The PDK used here is ASAP7 with modified .lib files: the timing, capacitance and power values were changed, while the .lef, .gds and wire RC files are unchanged. All results below are for the modified .lib, and differ from what the original PDK gives.

<file path="config.mk">
export PLATFORM = asap7
export DESIGN_NAME = lsu_ctrl
export DESIGN_NICKNAME = d
export VERILOG_FILES = /design/src/rtl/lsu_ctrl.sv
export SDC_FILE = /design/constraint.sdc
export NUM_CORES = 1
export LEC_CHECK = 0
export ABC_AREA = 1
export BUFFER_PORTS_ARGS = -buffer_cell BUFx2_ASAP7_75t_R
export CORE_MARGIN = 2.5
export CORE_UTILIZATION = 56
export CORNER = WC
export CTS_BUF_LIST = BUFx4_ASAP7_75t_R BUFx8_ASAP7_75t_R
export CTS_CLUSTER_DIAMETER = 40
export DETAILED_ROUTE_END_ITERATION = 10
export PLACE_DENSITY_LB_ADDON = 0.2
export RECOVER_POWER = 25
export SLEW_MARGIN = 5
export SYNTH_ARGS = -nofsm -noshare
export SYNTH_HDL_FRONTEND = slang
export SYNTH_SLANG_ARGS = --single-unit
export WC_NLDM_LIB_FILES = /design/modified/asap7sc7p5t_AO_RVT_SS_nldm_211120.lib /design/modified/asap7sc7p5t_INVBUF_RVT_SS_nldm_220122.lib /design/modified/asap7sc7p5t_OA_RVT_SS_nldm_211120.lib /design/modified/asap7sc7p5t_SIMPLE_RVT_SS_nldm_211120.lib /design/modified/asap7sc7p5t_SEQ_RVT_SS_nldm_220123.lib
</file>
<file path="constraint.sdc">
# times in ps, capacitances in fF
create_clock -name clk_i -period 280 [get_ports clk_i]
set_input_delay 14 -clock clk_i [delete_from_list [all_inputs] [get_ports clk_i]]
set_output_delay 14 -clock clk_i [all_outputs]
set_load 0.5 [all_outputs]
</file>
<file path="src/rtl/lsu_ctrl.sv">
// Load/store unit: one access in flight on a req/gnt/rvalid data port, with byte/half/word
// lane formatting and register-file writeback. Optional watchdog: define LSU_TIMEOUT_EN.
module lsu_ctrl #(
  parameter int ADDR_W         = 32,
  parameter int TIMEOUT_CYCLES = 64
) (
  input  logic              clk_i,
  input  logic              rst_ni,
  input  logic              lsu_req_i,
  input  logic              lsu_we_i,
  input  logic [1:0]        lsu_type_i,
  input  logic              lsu_sign_ext_i,
  input  logic [ADDR_W-1:0] lsu_addr_i,
  input  logic [31:0]       lsu_wdata_i,
  input  logic [4:0]        lsu_rd_i,
  output logic              lsu_ready_o,
  output logic              lsu_done_o,
  output logic              lsu_err_o,
  output logic              data_req_o,
  input  logic              data_gnt_i,
  input  logic              data_rvalid_i,
  input  logic              data_err_i,
  output logic [ADDR_W-1:0] data_addr_o,
  output logic              data_we_o,
  output logic [3:0]        data_be_o,
  output logic [31:0]       data_wdata_o,
  input  logic [31:0]       data_rdata_i,
  output logic              rf_we_o,
  output logic [4:0]        rf_waddr_o,
  output logic [31:0]       rf_wdata_o,
  output logic [1:0]        dbg_state_o
);

  // Handshake: issue transfers when lsu_req_i && lsu_ready_o at a rising edge; the memory
  // request is held with stable attributes until data_gnt_i is sampled high, and exactly one
  // data_rvalid_i per granted request is consumed in WAIT_RVALID.
  typedef enum logic [1:0] {
    IDLE        = 2'd0,
    WAIT_GNT    = 2'd1,
    WAIT_RVALID = 2'd2
  } state_t;

  state_t      state;
  logic        we_q;
  logic [1:0]  type_q;
  logic        sext_q;
  logic [4:0]  rd_q;
  logic [1:0]  off_q;

  logic        acc_err;
  logic [3:0]  be_next;
  logic [31:0] wdata_next;
  logic [31:0] rshift;
  logic [31:0] rf_next;
  logic        tmo_hit;

  assign dbg_state_o = state;
  assign lsu_ready_o = (state == IDLE);

  // Alignment check and lane placement for the request being offered.
  always_comb begin
    acc_err = 1'b0;
    be_next = 4'b1111;
    case (lsu_type_i)
      2'b00: begin
        be_next = 4'b1111;
        acc_err = (lsu_addr_i[1:0] != 2'b00);
      end
      2'b01: begin
        be_next = 4'b0011 << lsu_addr_i[1:0];
        acc_err = lsu_addr_i[0];
      end
      2'b10: begin
        be_next = 4'b0001 << lsu_addr_i[1:0];
        acc_err = 1'b0;
      end
      default: begin
        be_next = 4'b0000;
        acc_err = 1'b1;
      end
    endcase
  end

  assign wdata_next = lsu_wdata_i << {lsu_addr_i[1:0], 3'b000};

  // Load data is shifted down to bit 0 before truncation and extension.
  assign rshift = data_rdata_i >> {off_q, 3'b000};

  always_comb begin
    rf_next = rshift;
    case (type_q)
      2'b10:   rf_next = sext_q ? {{24{rshift[7]}}, rshift[7:0]} : {24'h0, rshift[7:0]};
      2'b01:   rf_next = sext_q ? {{16{rshift[15]}}, rshift[15:0]} : {16'h0, rshift[15:0]};
      default: rf_next = rshift;
    endcase
  end

`ifdef LSU_TIMEOUT_EN
  localparam int TMO_W = $clog2(TIMEOUT_CYCLES + 1);
  logic [TMO_W-1:0] tmo_cnt;

  // Held at zero in IDLE, so it starts from zero on every entry to WAIT_GNT.
  always_ff @(posedge clk_i) begin
    if (!rst_ni) begin
      tmo_cnt <= '0;
    end else if (state == IDLE) begin
      tmo_cnt <= '0;
    end else begin
      tmo_cnt <= tmo_cnt + 1'b1;
    end
  end

  assign tmo_hit = (state != IDLE) && (tmo_cnt == TMO_W'(TIMEOUT_CYCLES - 1));
`else
  logic unused_tmo;
  assign unused_tmo = (TIMEOUT_CYCLES == 0);
  assign tmo_hit    = 1'b0;
`endif

  always_ff @(posedge clk_i) begin
    if (!rst_ni) begin
      state        <= IDLE;
      we_q         <= 1'b0;
      type_q       <= 2'b00;
      sext_q       <= 1'b0;
      rd_q         <= 5'd0;
      off_q        <= 2'b00;
      lsu_done_o   <= 1'b0;
      lsu_err_o    <= 1'b0;
      data_req_o   <= 1'b0;
      data_addr_o  <= '0;
      data_we_o    <= 1'b0;
      data_be_o    <= 4'b0000;
      data_wdata_o <= 32'h0;
      rf_we_o      <= 1'b0;
      rf_waddr_o   <= 5'd0;
      rf_wdata_o   <= 32'h0;
    end else begin
      lsu_done_o <= 1'b0;
      lsu_err_o  <= 1'b0;
      rf_we_o    <= 1'b0;
      case (state)
        IDLE: begin
          if (lsu_req_i) begin
            we_q   <= lsu_we_i;
            type_q <= lsu_type_i;
            sext_q <= lsu_sign_ext_i;
            rd_q   <= lsu_rd_i;
            off_q  <= lsu_addr_i[1:0];
            if (acc_err) begin
              lsu_done_o <= 1'b1;
              lsu_err_o  <= 1'b1;
            end else begin
              state        <= WAIT_GNT;
              data_req_o   <= 1'b1;
              data_addr_o  <= {lsu_addr_i[ADDR_W-1:2], 2'b00};
              data_we_o    <= lsu_we_i;
              data_be_o    <= be_next;
              data_wdata_o <= wdata_next;
            end
          end
        end
        WAIT_GNT: begin
          if (data_gnt_i) begin
            data_req_o <= 1'b0;
            state      <= WAIT_RVALID;
          end else if (tmo_hit) begin
            data_req_o <= 1'b0;
            state      <= IDLE;
            lsu_done_o <= 1'b1;
            lsu_err_o  <= 1'b1;
          end
        end
        WAIT_RVALID: begin
          if (data_rvalid_i) begin
            state      <= IDLE;
            lsu_done_o <= 1'b1;
            lsu_err_o  <= data_err_i;
            // rd 0 is hardwired zero in the register file, so it never gets a write.
            if (!data_err_i && !we_q && (rd_q != 5'd0)) begin
              rf_we_o    <= 1'b1;
              rf_waddr_o <= rd_q;
              rf_wdata_o <= rf_next;
            end
          end else if (tmo_hit) begin
            state      <= IDLE;
            lsu_done_o <= 1'b1;
            lsu_err_o  <= 1'b1;
          end
        end
        default: begin
          state      <= IDLE;
          data_req_o <= 1'b0;
        end
      endcase
    end
  end

endmodule

</file>
<file path="asap7_excerpts/config.mk">
# Excerpt of asap7/config.mk
# A value set with ?= is a default, which the design's own settings replace.
export DONT_USE_CELLS          = *x1p*_ASAP7* *xp*_ASAP7*
export DONT_USE_CELLS          += SDF* ICG*
export PLACE_DENSITY ?= 0.60
export MIN_ROUTING_LAYER       ?= M2
export MIN_CLK_ROUTING_LAYER   ?= M4
export MAX_ROUTING_LAYER       ?= M7
</file>
<file path="asap7_excerpts/tech.lef">
# Excerpt of asap7/lef/asap7_tech_1x_201209.lef
LAYER M2
  TYPE ROUTING ;
  DIRECTION HORIZONTAL ;
  WIDTH 0.018 ;
  PITCH 0.045 0.036 ;
END M2
LAYER M3
  TYPE ROUTING ;
  DIRECTION VERTICAL ;
  PITCH 0.036 ;
  WIDTH 0.018 ;
END M3
LAYER M4
  TYPE ROUTING ;
  DIRECTION HORIZONTAL ;
  PITCH 0.048 ;
  WIDTH 0.024 ;
END M4
LAYER M5
  TYPE ROUTING ;
  DIRECTION VERTICAL ;
  PITCH 0.048 ;
  WIDTH 0.024 ;
END M5
LAYER M6
  TYPE ROUTING ;
  DIRECTION HORIZONTAL ;
  PITCH 0.064 ;
  WIDTH 0.032 ;
END M6
LAYER M7
  TYPE ROUTING ;
  DIRECTION VERTICAL ;
  PITCH 0.064 ;
  WIDTH 0.032 ;
  TYPE ROUTING ;
  DIRECTION VERTICAL ;
END M7
# Excerpt of asap7/lef/asap7sc7p5t_28_R_1x_220121a.lef
SITE asap7sc7p5t
  CLASS CORE ;
  SIZE 0.054 BY 0.270 ;
END asap7sc7p5t
</file>
<file path="asap7_excerpts/setRC.tcl">
# Excerpt of asap7/setRC.tcl
# kohm/um and fF/um, for estimates until the routed wires are extracted.
set_layer_rc -layer M2 -resistance 4.62311E-02 -capacitance 1.84542E-01
set_layer_rc -layer M3 -resistance 3.63251E-02 -capacitance 1.53955E-01
set_layer_rc -layer M4 -resistance 2.03083E-02 -capacitance 1.89434E-01
set_layer_rc -layer M5 -resistance 1.93005E-02 -capacitance 1.71593E-01
set_layer_rc -layer M6 -resistance 1.18619E-02 -capacitance 1.76146E-01
set_layer_rc -layer M7 -resistance 1.25311E-02 -capacitance 1.47030E-01
set_wire_rc -signal -resistance 3.23151E-02 -capacitance 1.73323E-01
set_wire_rc -clock -resistance 5.13971E-02 -capacitance 1.44549E-01
</file>
<file path="asap7_excerpts/modified/cells.lib">
/* modified .lib: these are not the original PDK's values */
/* An excerpt, not the whole library; the values are the modified ones that the flow read. It holds,
   for a selection of cell families, the type with the most total area after synthesis (run 1). It
   also covers part of the worst setup path after layout (run 1). Delay tables are given for some
   arcs of that path, cut to the rows and columns near its slews and loads. Where several tables fit
   an arc's edges, the slowest sets its delay; tables that set no delay on this path are left out.
   The other tables are samples, cut to their first index points. Units and nominal conditions, the
   same in each file, are given once. Everything else is left out. */
/* /design/modified/asap7sc7p5t_AO_RVT_SS_nldm_211120.lib (modified) */
library (asap7sc7p5t_AO_RVT_SS_nldm_211120) {
  delay_model : table_lookup;
  capacitive_load_unit (1,ff);
  leakage_power_unit : "1pW";
  time_unit : "1ps";
  voltage_unit : "1V";
  nom_voltage : 0.63;
  lu_table_template (delay_template_7x7_x1) {
    variable_1 : input_net_transition;
    variable_2 : total_output_net_capacitance;
  }
  cell (AOI21x1_ASAP7_75t_R) {
    area : 0.11664;
    leakage_power () {
      value : 1103.35;
    }
    pin (Y) {
      direction : output;
      function : "(!A1 * !B) + (!A2 * !B)";
      max_capacitance : 23.04;
      timing () {
        related_pin : "A1";
        timing_sense : negative_unate;
        timing_type : combinational;
        cell_rise (delay_template_7x7_x1) {
          index_1 ("5, 10, 20");
          index_2 ("0.36, 0.72");
          values ( \
            "9.87649, 11.8922", \
            "10.8514, 12.8818", \
            "12.6964, 14.8259" \
          );
        }
      }
    }
    pin (A1) {
      direction : input;
      capacitance : 0.792677;
    }
    pin (A2) {
      direction : input;
      capacitance : 0.681721;
    }
    pin (B) {
      direction : input;
      capacitance : 0.821089;
    }
  }
}
/* /design/modified/asap7sc7p5t_INVBUF_RVT_SS_nldm_220122.lib (modified) */
library (asap7sc7p5t_INVBUF_RVT_SS_nldm_211120) {
  lu_table_template (delay_template_7x7_x1) {
    variable_1 : input_net_transition;
    variable_2 : total_output_net_capacitance;
  }
  cell (BUFx2_ASAP7_75t_R) {
    area : 0.0729;
    leakage_power () {
      value : 1357.85;
    }
    pin (Y) {
      direction : output;
      function : "A";
      max_capacitance : 92.16;
      timing () {
        related_pin : "A";
        timing_sense : positive_unate;
        timing_type : combinational;
        cell_rise (delay_template_7x7_x1) {
          index_1 ("10, 20, 40");
          index_2 ("1.44, 2.88, 5.76, 11.52, 23.04");
          values ( \
            "19.4651, 23.4029, 30.4782, 44.3634, 71.6609", \
            "22.1238, 26.0261, 33.1815, 47.0122, 74.3929", \
            "27.1595, 31.077, 38.2391, 52.0076, 79.3953" \
          );
        }
        cell_fall (delay_template_7x7_x1) {
          index_1 ("10, 20");
          index_2 ("1.44, 2.88, 5.76");
          values ( \
            "21.7132, 25.1411, 30.995", \
            "24.3892, 27.8292, 33.6753" \
          );
        }
      }
    }
    pin (A) {
      direction : input;
      capacitance : 0.51663;
    }
  }
  cell (INVx1_ASAP7_75t_R) {
    area : 0.04374;
    leakage_power () {
      value : 601.084;
    }
    pin (Y) {
      direction : output;
      function : "!A";
      max_capacitance : 46.08;
      timing () {
        related_pin : "A";
        timing_sense : negative_unate;
        timing_type : combinational;
        cell_rise (delay_template_7x7_x1) {
          index_1 ("5, 10, 20");
          index_2 ("0.72, 1.44");
          values ( \
            "6.55778, 9.65138", \
            "7.72563, 10.8406", \
            "10.0386, 13.219" \
          );
        }
      }
    }
    pin (A) {
      direction : input;
      capacitance : 0.515102;
    }
  }
  cell (INVx2_ASAP7_75t_R) {
    area : 0.05832;
    pin (Y) {
      direction : output;
      function : "!A";
      max_capacitance : 92.16;
      timing () {
        related_pin : "A";
        timing_sense : negative_unate;
        timing_type : combinational;
        cell_rise (delay_template_7x7_x1) {
          index_1 ("40, 80");
          index_2 ("1.44, 2.88, 5.76");
          values ( \
            "12.6085, 17.1883, 23.8686", \
            "16.6566, 23.0015, 32.4081" \
          );
        }
      }
    }
    pin (A) {
      direction : input;
      capacitance : 0.98733;
    }
  }
}
/* /design/modified/asap7sc7p5t_OA_RVT_SS_nldm_211120.lib (modified) */
library (asap7sc7p5t_OA_RVT_SS_nldm_211120) {
  lu_table_template (delay_template_7x7_x1) {
    variable_1 : input_net_transition;
    variable_2 : total_output_net_capacitance;
  }
  power_lut_template (power_template_7x7_x1) {
    variable_1 : input_transition_time;
    variable_2 : total_output_net_capacitance;
  }
  cell (OAI21x1_ASAP7_75t_R) {
    area : 0.11664;
    leakage_power () {
      value : 820.96;
    }
    pin (Y) {
      direction : output;
      function : "(!A1 * !A2) + (!B)";
      max_capacitance : 46.08;
      internal_power () {
        related_pin : "B";
        when : "(!A1 * A2)";
        rise_power (power_template_7x7_x1) {
          index_1 ("5, 10, 20");
          index_2 ("0.72, 1.44, 2.88");
          values ( \
            "0.39047, 0.395355, 0.399642", \
            "0.383529, 0.388404, 0.395316", \
            "0.374169, 0.380736, 0.385342" \
          );
        }
      }
    }
    pin (A1) {
      direction : input;
      capacitance : 0.688921;
    }
    pin (A2) {
      direction : input;
      capacitance : 0.585826;
    }
    pin (B) {
      direction : input;
      capacitance : 0.782265;
    }
  }
  cell (OAI22x1_ASAP7_75t_R) {
    area : 0.1458;
    pin (Y) {
      direction : output;
      function : "(!A1 * !A2) + (!B1 * !B2)";
      max_capacitance : 46.08;
      timing () {
        related_pin : "A1";
        timing_sense : negative_unate;
        timing_type : combinational;
        when : "(!A2 * B1 * !B2)";
        cell_rise (delay_template_7x7_x1) {
          index_1 ("5, 10, 20, 40");
          index_2 ("0.72, 1.44");
          values ( \
            "9.96109, 13.0436", \
            "10.7329, 13.849", \
            "12.2553, 15.3562", \
            "14.7539, 18.3195" \
          );
        }
      }
    }
    pin (A1) {
      direction : input;
      capacitance : 0.66087;
    }
    pin (A2) {
      direction : input;
      capacitance : 0.753609;
    }
    pin (B1) {
      direction : input;
      capacitance : 0.603117;
    }
    pin (B2) {
      direction : input;
      capacitance : 0.695775;
    }
  }
}
/* /design/modified/asap7sc7p5t_SIMPLE_RVT_SS_nldm_211120.lib (modified) */
library (asap7sc7p5t_SIMPLE_RVT_SS_nldm_211120) {
  lu_table_template (delay_template_7x7_x1) {
    variable_1 : input_net_transition;
    variable_2 : total_output_net_capacitance;
  }
  power_lut_template (power_template_7x7_x1) {
    variable_1 : input_transition_time;
    variable_2 : total_output_net_capacitance;
  }
  cell (AND3x1_ASAP7_75t_R) {
    area : 0.08748;
    leakage_power () {
      value : 1311.79;
    }
    pin (Y) {
      direction : output;
      function : "(A * B * C)";
      max_capacitance : 46.08;
      timing () {
        related_pin : "A";
        timing_sense : positive_unate;
        timing_type : combinational;
        cell_rise (delay_template_7x7_x1) {
          index_1 ("5, 10, 20");
          index_2 ("0.72, 1.44, 2.88");
          values ( \
            "31.7157, 37.4853, 47.4946", \
            "32.9129, 38.6485, 48.6864", \
            "35.6571, 41.4095, 51.4404" \
          );
        }
      }
    }
    pin (A) {
      direction : input;
      capacitance : 0.471854;
    }
    pin (B) {
      direction : input;
      capacitance : 0.439574;
    }
    pin (C) {
      direction : input;
      capacitance : 0.438895;
    }
  }
  cell (MAJx2_ASAP7_75t_R) {
    area : 0.13122;
    leakage_power () {
      value : 2206.33;
    }
    pin (Y) {
      direction : output;
      function : "(A * B) + (A * C) + (B * C)";
      max_capacitance : 92.16;
      timing () {
        related_pin : "A";
        timing_sense : positive_unate;
        timing_type : combinational;
        cell_rise (delay_template_7x7_x1) {
          index_1 ("5, 10");
          index_2 ("1.44, 2.88");
          values ( \
            "22.197, 26.3196", \
            "23.2648, 27.3759" \
          );
        }
      }
    }
    pin (A) {
      direction : input;
      capacitance : 0.500292;
    }
    pin (B) {
      direction : input;
      capacitance : 0.941607;
    }
    pin (C) {
      direction : input;
      capacitance : 0.794359;
    }
  }
  cell (NAND2x1_ASAP7_75t_R) {
    area : 0.08748;
    leakage_power () {
      value : 815.92;
    }
    pin (Y) {
      direction : output;
      function : "(!A) + (!B)";
      max_capacitance : 46.08;
      timing () {
        related_pin : "B";
        timing_sense : negative_unate;
        timing_type : combinational;
        cell_fall (delay_template_7x7_x1) {
          index_1 ("10, 20");
          index_2 ("0.72, 1.44, 2.88");
          values ( \
            "5.88275, 7.65364, 11.1492", \
            "7.50877, 9.52666, 13.02" \
          );
        }
      }
      internal_power () {
        related_pin : "B";
        rise_power (power_template_7x7_x1) {
          index_1 ("5, 10, 20");
          index_2 ("0.72, 1.44, 2.88");
          values ( \
            "0.215219, 0.221951, 0.226848", \
            "0.20638, 0.214809, 0.220647", \
            "0.199516, 0.204063, 0.212574" \
          );
        }
      }
    }
    pin (A) {
      direction : input;
      capacitance : 0.776915;
    }
    pin (B) {
      direction : input;
      capacitance : 0.776533;
    }
  }
  cell (NOR2x1_ASAP7_75t_R) {
    area : 0.08748;
    leakage_power () {
      value : 1217.28;
    }
    pin (Y) {
      direction : output;
      function : "(!A * !B)";
      max_capacitance : 46.08;
      timing () {
        related_pin : "A";
        timing_sense : negative_unate;
        timing_type : combinational;
        cell_rise (delay_template_7x7_x1) {
          index_1 ("5, 10");
          index_2 ("0.72, 1.44, 2.88");
          values ( \
            "12.5502, 16.7353, 25.0142", \
            "14.0191, 18.2353, 26.5481" \
          );
        }
      }
    }
    pin (A) {
      direction : input;
      capacitance : 0.949607;
    }
    pin (B) {
      direction : input;
      capacitance : 0.965211;
    }
  }
  cell (OR3x1_ASAP7_75t_R) {
    area : 0.08748;
    leakage_power () {
      value : 721.044;
    }
    pin (Y) {
      direction : output;
      function : "(A) + (B) + (C)";
      max_capacitance : 46.08;
      timing () {
        related_pin : "A";
        timing_sense : positive_unate;
        timing_type : combinational;
        cell_rise (delay_template_7x7_x1) {
          index_1 ("5, 10");
          index_2 ("0.72, 1.44");
          values ( \
            "11.5505, 14.4766", \
            "12.5976, 15.5381" \
          );
        }
      }
    }
    pin (A) {
      direction : input;
      capacitance : 0.378934;
    }
    pin (B) {
      direction : input;
      capacitance : 0.352523;
    }
    pin (C) {
      direction : input;
      capacitance : 0.352883;
    }
  }
  cell (TIELOx1_ASAP7_75t_R) {
    area : 0.04374;
    leakage_power () {
      value : 1.2513;
    }
    pin (L) {
      direction : output;
      function : "0";
    }
  }
}
/* /design/modified/asap7sc7p5t_SEQ_RVT_SS_nldm_220123.lib (modified) */
library (asap7sc7p5t_SEQ_RVT_SS_nldm_220123) {
  lu_table_template (delay_template_7x7) {
    variable_1 : input_net_transition;
    variable_2 : total_output_net_capacitance;
  }
  power_lut_template (passive_power_template_7x1) {
    variable_1 : input_transition_time;
  }
  cell (DFFHQNx1_ASAP7_75t_R) {
    area : 0.2916;
    leakage_power () {
      value : 1479.67;
    }
    pin (QN) {
      direction : output;
      function : "IQN";
      max_capacitance : 46.08;
    }
    pin (CLK) {
      direction : input;
      capacitance : 0.401974;
      internal_power () {
        when : "(!D * !QN)";
        fall_power (passive_power_template_7x1) {
          index_1 ("5, 10");
          values ( \
            "0.767213, 0.763638" \
          );
        }
      }
    }
    pin (D) {
      direction : input;
      capacitance : 0.472253;
    }
    ff (IQN,IQNN) {
      clocked_on : "CLK";
      next_state : "!D";
    }
  }
  cell (DFFHQNx2_ASAP7_75t_R) {
    area : 0.30618;
    pin (QN) {
      direction : output;
      function : "IQN";
      max_capacitance : 92.16;
      timing () {
        related_pin : "CLK";
        timing_sense : non_unate;
        timing_type : rising_edge;
        cell_fall (delay_template_7x7) {
          index_1 ("10, 20, 40");
          index_2 ("5.76, 11.52");
          values ( \
            "79.6474, 94.4146", \
            "82.117, 96.9052", \
            "86.9435, 101.735" \
          );
        }
      }
    }
    pin (CLK) {
      direction : input;
      capacitance : 0.403353;
    }
    pin (D) {
      direction : input;
      capacitance : 0.472572;
    }
    ff (IQN,IQNN) {
      clocked_on : "CLK";
      next_state : "!D";
    }
  }
}
</file>
Results with the modified .lib:
# Word-level counts from Yosys, hierarchy flattened
# Index checks and enable logic that the tools add are counted.
# Widths: inputs -> output; s select.
[word_totals] register_bits=121 in_bits=111 output_inout_bits=113 elab_cells=67
[classes] eq_ne=10 shifts=4 mux=21 n_bitwise=2 reduce_logical=14
[ops] operator="$mux 32" n=2
[ops] operator="$pmux 32 s2" n=1
[ops] operator="$shl 32x5->32" n=1
[ops] operator="$shr 32x5->32" n=1
[ops] operator="$pmux 4 s3" n=1
[ops] operator="$reduce_and 3->1" n=3
[ops] operator="$mux 1" n=8
[ops] operator="$mux 2" n=4
[ops] operator="$ne 2x2->1 const B" n=4
[ops] operator="$reduce_and 4->1" n=2
[ops] operator="$eq 2x1->1 const B" n=3
[ops] operator="$eq 2x2->1 const B" n=3
[ops] operator="$pmux 1 s3" n=2
[ops] operator="$pmux 2 s3" n=1
[ops] operator="$reduce_bool 5->1" n=1
[ops] operator="$logic_not 2->1" n=2
[ops] operator="$pmux 1 s2" n=2
[ops] operator="$shl 1x2->4 const A" n=1
[ops] operator="$shl 2x2->4 const A" n=1
[ops] operator="$logic_and 1x1->1" n=2
[ops] operator="$logic_not 1->1" n=2
[ops] operator="$not 1->1" n=2
[ops] operator="$reduce_and 2->1" n=1
[ops] operator="$reduce_bool 2->1" n=1

# Logic depth before layout (Yosys ltp)
# Gate-level depths: netlist (run 1).
[logic_depth] ltp_word=5 depth_mapped=10 mapped_depth_nobuf=9

# Worst setup path after synthesis (run 1)
# No wires, ideal clock.
[synth_path] path_type="register -> register" from="register state[1], in the netlist dbg_state_o[1]" to="register rf_wdata_o[18]" setup_time_ps=18.2 t_arrival_ps=201.3 required_time_ps=261.8 slack_ps=60.5 path_stages_with_launch=10 n_path_buf=1 period_less_slack_ps=219.5 cell_sequence="DFFHQNx1 -> INVx2 -> NAND2x1 -> INVx1 -> NAND2x2 -> OR2x2 -> BUFx3 -> AOI21x1 -> OAI21x1 -> INVx2"
[synth_between] elab_chain_cells=2
[synth_rtl] element="start: declaration" line_no="43" rtl="state_t state;"
[synth_rtl] element="start signal: assignment" line_no="122" rtl="state <= IDLE;"
[synth_rtl] element="start signal: assignment" line_no="154" rtl="state <= WAIT_GNT;"
[synth_rtl] element="start signal: assignment" line_no="166" rtl="state <= WAIT_RVALID;"
[synth_rtl] element="$eq 2x2->1" line_no="142" rtl="case (state)"
[synth_rtl] element="$reduce_and 3->1 (no source line)"
[synth_rtl] element="end signal: assignment" line_no="183" rtl="rf_wdata_o <= rf_next;"
[synth_rtl] element="end: declaration" line_no="30" rtl="output logic [31:0] rf_wdata_o,"
# No other way between the ends.
# A chain may end at the register's enable or synchronous reset.

# Worst setup path in the final report (run 1)
[layout_path] from="register off_q[0]" to="register rf_wdata_o[11]"
[layout_between] elab_chain_cells=3 elab_cells_between_ends=4 cone_classes="shift (1); mux (3)"
[layout_rtl] element="start: declaration" line_no="48" rtl="logic [1:0] off_q;"
[layout_rtl] element="start signal: assignment" line_no="149" rtl="off_q <= lsu_addr_i[1:0];"
[layout_rtl] element="$shr 32x5->32 (*)" line_no="87" rtl="assign rshift = data_rdata_i >> {off_q, 3'b000};"
[layout_rtl] element="$mux 32, on equally long branches" line_no="93, 92"
[layout_rtl] element="$pmux 32 s2 (*)" line_no="91" rtl="case (type_q)"
# Mark *: on every way between the ends. The rest lies on a longest branch, timed or not.

# Cells and area after synthesis (run 1), for the excerpt's cell types
[synth_cells_by_type] cell="DFFHQNx1" n=121 total_area_um2=35.284
[synth_cells_by_type] cell="NAND2x1" n=169 total_area_um2=14.784
[synth_cells_by_type] cell="OAI21x1" n=119 total_area_um2=13.880
[synth_cells_by_type] cell="AOI21x1" n=90 total_area_um2=10.498
[synth_cells_by_type] cell="INVx1" n=229 total_area_um2=10.016
[synth_cells_by_type] cell="OR3x1" n=38 total_area_um2=3.324
[synth_cells_by_type] cell="BUFx2" n=43 total_area_um2=3.135
[synth_cells_by_type] cell="OAI22x1" n=14 total_area_um2=2.041
[synth_cells_by_type] cell="INVx2" n=20 total_area_um2=1.166
[synth_cells_by_type] cell="NOR2x1" n=10 total_area_um2=0.875
[synth_cells_by_type] cell="MAJx2" n=2 total_area_um2=0.262
[synth_cells_by_type] cell="AND3x1" n=1 total_area_um2=0.087
[synth_cells_by_type] cell="TIELOx1" n=1 total_area_um2=0.044
[synth_cells_by_type] cell="types not in the excerpt (14)" n=110 total_area_um2=12.422
[synth_cells_by_type] cell="all cells" n=967 total_area_um2=107.819

# Worst setup path after layout (run 1), arc by arc
# Extracted parasitics: loads include the wires, and delays are computed at the effective capacitance, not at the whole load.
[layout_launch] path_type="register -> register" launch_clock_arrival_ps=78.9
[layout_arcs] cell="DFFHQNx2" pins="CLK to QN" edge_in_out="rise to fall" wire_delay_in_ps=0.0 input_slew_ps=16.5 output_load_fF=6.46 cell_delay_ps=82.8 t_out_ps=161.8
[layout_arcs] cell="INVx2" pins="A to Y" edge_in_out="fall to rise" wire_delay_in_ps=0.8 input_slew_ps=48.4 output_load_fF=1.78 cell_delay_ps=14.6 t_out_ps=177.1
[layout_arcs] cell="BUFx2" pins="A to Y" edge_in_out="rise to rise" wire_delay_in_ps=0.1 input_slew_ps=17.3 output_load_fF=10.02 cell_delay_ps=41.8 t_out_ps=219.0
[layout_arcs] cell="OAI21x1" pins="A2 to Y" edge_in_out="rise to fall" wire_delay_in_ps=2.3 input_slew_ps=60.1 output_load_fF=0.78 cell_delay_ps=14.1 t_out_ps=235.4
[layout_arcs] cell="OAI22x1" pins="A1 to Y" edge_in_out="fall to rise" wire_delay_in_ps=0.1 input_slew_ps=16.3 output_load_fF=0.74 cell_delay_ps=11.7 t_out_ps=247.2
[layout_arcs] cell="BUFx2" pins="A to Y" edge_in_out="rise to rise" wire_delay_in_ps=0.1 input_slew_ps=21.8 output_load_fF=1.05 cell_delay_ps=21.5 t_out_ps=268.8
[layout_arcs] cell="NAND2x1" pins="B to Y" edge_in_out="rise to fall" wire_delay_in_ps=0.1 input_slew_ps=10.4 output_load_fF=0.60 cell_delay_ps=5.6 t_out_ps=274.5
[layout_arcs] cell="BUFx2" pins="A to Y" edge_in_out="fall to fall" wire_delay_in_ps=0.0 input_slew_ps=11.1 output_load_fF=0.59 cell_delay_ps=20.0 t_out_ps=294.6
[layout_arcs] cell="INVx1" pins="A to Y" edge_in_out="fall to rise" wire_delay_in_ps=0.0 input_slew_ps=7.9 output_load_fF=0.74 cell_delay_ps=7.3 t_out_ps=301.9
[layout_arcs] cell="OAI21x1" pins="A1 to Y" edge_in_out="rise to fall" wire_delay_in_ps=0.1 input_slew_ps=9.5 output_load_fF=0.72 cell_delay_ps=7.6 t_out_ps=309.6
[layout_arcs] cell="BUFx2" pins="A to Y" edge_in_out="fall to fall" wire_delay_in_ps=0.1 input_slew_ps=13.8 output_load_fF=0.70 cell_delay_ps=21.0 t_out_ps=330.6
[layout_arcs] cell="INVx1" pins="A to Y" edge_in_out="fall to rise" wire_delay_in_ps=0.1 input_slew_ps=8.3 output_load_fF=0.52 cell_delay_ps=6.4 t_out_ps=337.1
[layout_path_end] t_arrival_ps=337.1 required_time_ps=346.0 slack_ps=8.9

Results with the modified .lib:
==> impl_metrics.yaml, run 1 <==
setup_path:
  arrival_ps: 337
  timing.rr.start: "off_q[0]"
  end_kind: "register"
  ff2ff_path_depth: 11
  r2r_slack_ps: 9
  startpoint_type: "register"
  worstPathRequired_ps: 346
  worst-path-max-fanout: 17
  crit_type: "register to register"
  r2r_end: "rf_wdata_o[11]"
synth:
  yosys-top-cells-area: "DFFHQNx1, NAND2x1, OAI21x1"
  syn-instance-count: 967
  ys_warn_count: 1
  synth.distinct_cells: 27
  avgSynthCellArea_um2: 0.111
  ys_seq_area_share_pct: 32.7
  ys_seq_elements: 121
  synth_common_cells: "INVx1, NAND2x1, DFFHQNx1"
  synth_top_cell_area_share_pct: 32.7
  ys.flop_type: "DFFHQNx1"
  synth_area_um2: 108
  yosysTopAreaCell: "DFFHQNx1"
  synth_most_common_cell: "INVx1"
  async_reset_ff_share_pct: 0
timing:
  slew_violations: 0
  post-route-min-period_ps: 271
  worst_pin_slew_ps: 151
  max_slew_margin_pct: 52.9
  fmax_mhz: 3690
  hold_viol_final: 0
  clock_skew_ps: 5.36
  finalSetupViolCount: 0
  fin_crit_sh_pct: 96.8
power_and_ir_drop:
  finalPower_uw: 1510
  power_per_cell_area_mw_per_mm2: 10200
  p_leak_uw: 1.20
  vdd_drop_max_mv: 4.62
clocking:
  cts_tree: "built"
  clk_pin_slew_ps: 17
  root_buffer: "BUFx4"
  htreeDepth: 4
  clk_latency_ps: 81
  numCtsBuffers: 17
  cts_setup_buffers: 0
  cts_sinks: 121
  clockBufferDepth: 2
drt:
  ant_nets: 0
  firstDrtPassIters: 4
  vias: 9632
  wl_per_cell_um: 1.99
  vias_per_cell: 6.23
  drt_iter0_markers: 205
  routed_wl_mm: 3.07
  drc: 0
layout:
  antenna_cells: 0
  fin_cells: 1547
  final_nets: 1545
  drive_gt1_share_pct: 43.9
  final_util_pct: 79.2
  areaGrowthSynthToFinish_pct: 37.2
floorplanning:
  die_h_um: 18.9
  die_x_um: 18.9
  rows: 50
  die-area_um2: 356
  coreArea_um2: 187
  initial_utilization_pct: 57.8
  ios: 224
global_routing:
  grt.total_usage_pct: 10.2
  globalRouteOverflowTotal: 0
  grt_max_degree: 64
  grt_pass1_vias: 9154
  grt_pass1_wl_mm: 4.73
worst_hold_path:
  holdPathStages: 8
  hp-start: "data_rdata_i[19]"
  min_to: "rf_wdata_o[19]"
  holdCritPathClass: "primary input to register"
place:
  dp_hpwl_mm: 2.06
  gp_congestion: 0.571
  portBuffers: 221
  numPlacedInstances: 1245
outcome:
  status: "complete, no violations"
run:
  cap_violations: 0
## area by class of cell
class	count	area (µm²)
clock buffers	17	2.90
clock inverters	15	2.06
fillers	873	38.7
inverters	252	11.4
multi-input cells	527	55.3
flip-flops and latches	121	35.3
well taps	100	2.92
tie cells	2	0.0875
repair buffers	513	37.9
## metrics by stage
| stage | setup slack (ps) | TNS, ps | hold slack, ps | cell area, µm² |
|---|---|---|---|---|
| final | 8.86 | 0 | 2.80 | 148 |
| after global routing | -0.454 | -0.454 | -0.0929 | 148 |
| after CTS | 9.45 | 0 | -15.5 | 147 |
| after detailed placement | 33.6 | 0 | 39.1 | 123 |
| after global placement | 39.4 | 0 | 38.5 | 123 |
| after floorplan | 60.5 | 0 | 18.6 | 108 |
## placed cells by master, fill, tap and decap left out, types with 3 or more instances in the layout
cell	count
OR3x1	38
INVx3	6
BUFx2	502
INVx2	22
OA22x2	8
AOI21x1	90
INVx1	228
NAND2x2	5
OAI21x1	119
BUFx3	4
OAI22x1	14
NOR2x1	10
NAND3x1	13
NAND2x1	169
DFFHQNx1	120
OA211x2	10
BUFx8	16
BUFx6f	4
CKINVDCx5p33	3
OR2x2	36
INVx5	4
AO21x1	8
## worst max path at each step
stage,depth (start not counted),slack [ps],start,end
final,11,9,off_q[0],rf_wdata_o[11]
after global routing,11,-0.5,off_q[0],rf_wdata_o[11]
after CTS,9,9,off_q[0],rf_wdata_o[9]
after detailed placement,8,34,dbg_state_o[0],data_addr_o[22]
after global placement,8,39,dbg_state_o[1],rf_waddr_o[2]
after floorplan,9,61,dbg_state_o[1],rf_wdata_o[18]
## timing repair
item	4_1_cts	5_1_grt
hold endpoints to repair	120	16
gates resized for setup	0	3
setup endpoints to repair	0	7
hold buffers	257	13
## worst max-delay path, stage by stage, from the launching register on
cell and delay, ps:
DFFHQNx2 83, INVx2 15, BUFx2 42, OAI21x1 14, OAI22x1 12, BUFx2 21
NAND2x1 6, BUFx2 20, INVx1 7, OAI21x1 8, BUFx2 21, INVx1 6
## kinds of logic after synthesis
kind of cell,Yosys count,share of synthesized area [%]
compound gates,252,27.7
other cells,1,0.0406
buf+inv,318,15.9
flops,121,32.7
fa+ha+maj,2,0.243
simple gates,273,23.4
## registers in the layout (all words and copies together), names as in the netlist, 2 cells and up
signal and flops:
rf_waddr_o 5, rd_q 5, data_be_o 4, type_q 2, rf_wdata_o 32, dbg_state_o 2
off_q 2, data_wdata_o 32, data_addr_o 30
## per-layer routing
metal / vias up / wire, µm / share of wire [%] / global-route usage (%)
M2: 4971 / 1040 / 34 / 20.1
M4: 168 / 386 / 13 / 5.52
M7: - / 0 / 0 / 0
M1: 3864 / - / - / -
M3: 629 / 1430 / 46 / 19.6
M5: 0 / 222 / 7.2 / 4.87
M6: 0 / 0 / 0 / 0
## power by group
| part | internal, µW | switching [µW] |
|---|---|---|
| Combinational | 200 | 131 |
| Sequential | 738 | 12.7 |
| Clock | 253 | 174 |
No activity file was read; power rests on OpenSTA's default activity.
==> run 2, diff against run 1 <==
--- a/config.mk
+++ b/config.mk
@@ -15,3 +15,3 @@
 export DETAILED_ROUTE_END_ITERATION = 10
-export PLACE_DENSITY_LB_ADDON = 0.2
+export PLACE_DENSITY = 0.85
 export RECOVER_POWER = 25
==> constraint.sdc (replaced) <==
# times in ps, capacitances in fF
create_clock -name clk_i -period 280 [get_ports clk_i]
set_input_delay 42 -clock clk_i [delete_from_list [all_inputs] [get_ports clk_i]]
set_output_delay 42 -clock clk_i [all_outputs]
set_load 0.5 [all_outputs]
Results with the modified .lib:
==> impl_metrics.yaml, run 2 (synthesis results as in run 1) <==
layout:
  areaGrowthSynthToFinish_pct: 24.6
  drive_gt1_share_pct: 35.4
  final_nets: 1358
  fin_cells: 1360
  final_cell_mix: "BUFx2, INVx1, NAND2x1, DFFHQNx1, OAI21x1"
  antenna_cells: 0
  final.fill_count: 923
  final_common_cell: "BUFx2"
  final_util_pct: 72.0
  reg_top3: "data_wdata_o x32, rf_wdata_o x32, data_addr_o x30"
  register_area_um2: 35.3
  multi_input_area_um2: 55.3
clocking:
  numCtsBuffers: 17
  post_cts_resized: 0
  htreeDepth: 4
  ctsHoldBuffers: 57
  clk_pin_slew_ps: 18
  clk_latency_ps: 81
  clockBufferDepth: 2
  root_buffer: "BUFx4"
  cts_setup_buffers: 0
  cts_sinks: 121
  cts_tree: "built"
timing:
  fmax_mhz: 3890
  worst_pin_slew_ps: 148
  clock_skew_ps: 5.36
  post-route-min-period_ps: 257
  hold_viol_final: 0
  finalSetupViolCount: 0
  fin_tns_setup_ps: 0
  max_slew_margin_pct: 53.6
  rsz0062_at_grt: "no"
  fin_crit_sh_pct: 91.7
  slew_violations: 0
power_and_ir_drop:
  vdd_drop_max_mv: 4.42
  p_leak_uw: 1.07
  power_per_cell_area_mw_per_mm2: 10700
place:
  gp_congestion: 0.566
  numPlacedInstances: 1247
  portBuffers: 221
  dp_hpwl_mm: 2.12
run:
  cap_violations: 0
drt:
  firstDrtPassIters: 3
  ant_nets: 0
  routed_wl_mm: 2.80
  wl_per_cell_um: 2.06
  drc: 0
  vias: 8559
  wl_m4_um: 408
  drt_iter0_markers: 167
  drt-m2-wl_um: 971
  vias_per_cell: 6.29
  m3_length_mm: 1.29
setup_path:
  end_kind: "register"
  worst_path_max_delay_cell: "DFFHQNx1"
  crit_top_cell: "NAND2x2"
  crit_type: "register to register"
  arrival_ps: 320
  critPathMaxStageDelay_ps: 71
  r2r_slack_ps: 23
  crit_chain: "NAND2x2 -> INVx1 -> NAND2x2 -> INVx1 -> NAND2x2 -> BUFx2 -> OAI21x1 -> AOI21x1"
  startpoint_type: "register"
  worst-path-max-fanout: 12
  worstPathRequired_ps: 343
floorplanning:
  ios: 224
  initial_utilization_pct: 57.8
  die-area_um2: 356
  coreArea_um2: 187
  die_x_um: 18.9
  die_h_um: 18.9
  rows: 50
global_routing:
  grt.total_usage_pct: 9.12
  grt_pass1_vias: 8067
  grt_pass1_wl_mm: 4.21
  grt_max_degree: 64
  globalRouteOverflowTotal: 0
worst_hold_path:
  holdCritPathClass: "primary input to register"
outcome:
  status: "complete, no violations"
## run 2: report_power, final
| part | internal, µW | switching (µW) |
|---|---|---|
| Clock | 254 | 170 |
| Combinational | 151 | 116 |
| Sequential | 738 | 12.2 |
## run 2: worst paths after layout
kind / from / end / cells after the start
max reg2reg: dbg_state_o[1] / data_wdata_o[16] / 8
max: dbg_state_o[1] / data_wdata_o[16] / 8
min reg2reg: data_wdata_o[22] / data_wdata_o[22] / 1
min: lsu_addr_i[28] / data_addr_o[28] / 4
## run 2: critical path, delay by kind of cell, from the launching register on
kind / cells / cell delay, ps
buffers and inverters: 3 / 78
DFF: 1 / 71
and+or+nand+nor: 3 / 57
AOI/OAI and AO/OA: 2 / 31
## run 2: layer usage
metal	vias to the layer above	global-route usage (%)	share of wire, %
M5	0	2.85	4.5
M3	530	17.2	46
M2	4430	18.4	35
M7	-	0	0
M1	3490	-	-
M4	109	6.27	15
M6	0	0	0
## run 2: layout make-up
class / count / area share (%)
clock buffer: 17 / 2.16
clock inverter: 15 / 1.54
inverter: 252 / 8.48
multi-input combinational: 527 / 41.2
sequential: 121 / 26.3
tap: 100 / 2.17
tie: 2 / 0.0651
timing repair buffer: 326 / 18.1
## run 2: stage by stage
| step | total power, µW | hold WS [ps] | worst slack [ps] | cell area, µm² |
|---|---|---|---|---|
| detailed placement | 1020 | 52.0 | 31.0 | 123 |
| global placement | 1010 | 51.4 | 35.3 | 123 |
| finish | 1440 | 4.58 | 23.1 | 134 |
| CTS | 1440 | 0.0108 | 29.9 | 133 |
| floorplan | 955 | 46.6 | 60.5 | 108 |
| global route | 1480 | 0.252 | 12.7 | 134 |
==> run 3, diff against run 2 <==
==> constraint.sdc (replaced) <==
# times in ps, capacitances in fF
create_clock -name clk_i -period 280 [get_ports clk_i]
set_input_delay 84 -clock clk_i [delete_from_list [all_inputs] [get_ports clk_i]]
set_output_delay 84 -clock clk_i [all_outputs]
set_load 0.5 [all_outputs]
Results with the modified .lib:
==> impl_metrics.yaml, run 3 (synthesis results as in run 1) <==
outcome:
  status: "complete, no violations"
setup_path:
  critPathMaxStageDelay_ps: 68
  crit_chain: "NAND2x2 -> INVx3 -> BUFx6f"
  crit_family: "flip-flops"
  arrival_ps: 189
  crit_type: "register to primary output"
  end_kind: "primary output"
  worst-path-max-fanout: 3
  worst-path-buf-inv: 2
  startpoint_type: "register"
  worstPathRequired_ps: 196
  worst_path_max_delay_cell: "DFFHQNx1"
layout:
  final_cell_mix: "BUFx2, INVx1, NAND2x1, DFFHQNx1, OAI21x1"
  final_common_cell: "BUFx2"
  final_util_pct: 69.5
  stdcell_area_um2: 130
  antenna_cells: 0
  areaGrowthSynthToFinish_pct: 20.2
  drive_gt1_share_pct: 31.8
  final_nets: 1288
  reg_top3: "data_wdata_o x32, rf_wdata_o x32, data_addr_o x30"
timing:
  slew_violations: 0
  max_slew_margin_pct: 56.0
  hold_viol_final: 0
  fmax_mhz: 3660
  clock_skew_ps: 4.82
  layout_setup_ws_ps: 6.66
  finalSetupViolCount: 0
  post-route-min-period_ps: 273
  worst_pin_slew_ps: 141
  rsz0062_at_grt: "yes"
  fin_crit_sh_pct: 97.6
drt:
  firstDrtPassIters: 6
  wl_per_cell_um: 2.01
  m3_length_mm: 1.13
  vias_per_cell: 6.25
  wl_m4_um: 392
  drc: 0
  drt-m2-wl_um: 933
  drt_iter0_markers: 179
  routed_wl_mm: 2.59
  ant_nets: 0
  vias: 8065
floorplanning:
  die-area_um2: 356
  ios: 224
  coreArea_um2: 187
  rows: 50
  die_x_um: 18.9
  initial_utilization_pct: 57.8
  die_h_um: 18.9
place:
  dpl_worst_slack_ps: 8.14
  gp_congestion: 0.560
  place_area_um2: 124
  dp_hpwl_mm: 2.12
  portBuffers: 221
clocking:
  clk_pin_slew_ps: 19
  numCtsBuffers: 17
  clk_latency_ps: 80
  cts_tree: "built"
  root_buffer: "BUFx4"
  htreeDepth: 4
  clockBufferDepth: 2
  cts_sinks: 121
global_routing:
  grt.total_usage_pct: 8.83
  grt_pass1_wl_mm: 4.05
  grt_pass1_vias: 7631
  globalRouteOverflowTotal: 0
  grt_max_degree: 64
power_and_ir_drop:
  power_per_cell_area_mw_per_mm2: 11000
  p_leak_uw: 1.03
  vdd_drop_max_mv: 4.39
run:
  cap_violations: 0
worst_hold_path:
  holdCritPathClass: "primary input to register"
-- run 3: changes by cell type in the layout (fill, tap and decap cells not counted) --
cell          change
BUFx2            -72
BUFx5             -2
BUFx6f            +4
CKINVDCx5p33      +2
CKINVDCx6p67      -1
INVx1             -2
INVx2             +1
INVx4             +2
INVx5             -1
INVx6             -1
-- run 3: power breakdown --
group          internal, µW  total, µW  switching (µW)  leakage [µW]
logic                   138        249             111         0.819
registers               738        750            12.2         0.149
clock network           253        423             170        0.0589
total                  1130       1420             293          1.03
-- run 3: tightest hold or removal path, cell delays in order --
cell     delay (ps)
BUFx2            17
OAI21x1           9
AOI21x1           8
-- run 3: layer usage --
layer,global-route usage (%),share of wire [%]
M7,0,0
M6,0,0
M5,3.24,5.3
M4,5.75,15
M3,15.8,43
M2,18.7,36
-- run 3: area by class of cell --
class,instances,area (µm²)
Clock buffer,17,2.90
Clock inverter,15,2.25
Fill cell,1018,57.0
Inverter,252,11.4
Multi-Input combinational cell,527,55.3
Sequential cell,121,35.3
Tap cell,100,2.92
Tie cell,2,0.0875
Timing Repair Buffer,256,19.4
-- run 3: final timing paths --
path | slack [ps] | startpoint | depth (start not counted) | end
worst min-delay path | 24 | lsu_addr_i[13] | 3 | data_addr_o[13]
worst min register to register | 52 | data_addr_o[29] | 1 | data_addr_o[29]
worst max register to register | 20 | dbg_state_o[1] | 9 | data_addr_o[8]
worst max-delay path | 7 | dbg_state_o[1] | 3 | lsu_ready_o
-- run 3: what timing repair did --
action / in CTS / in global routing
pin swaps: 1 / 1
hold buffers: 0 / 0
setup buffers: 4 / 0
setup endpoints to repair: 2 / 2
resized for setup: 0 / 3
-- run 3: metrics by stage --
stage | std cells | setup TNS (ps) | hold WS, ps | power [µW]
finish | 1290 | 0 | 24.0 | 1420
global route | 1290 | -4.80 | 17.2 | 1460
CTS | 1290 | 0 | 21.5 | 1430
detailed placement | 1254 | 0 | 52.1 | 1020
global placement | 1254 | 0 | 51.8 | 1010
floorplan | 968 | 0 | 50.4 | 955
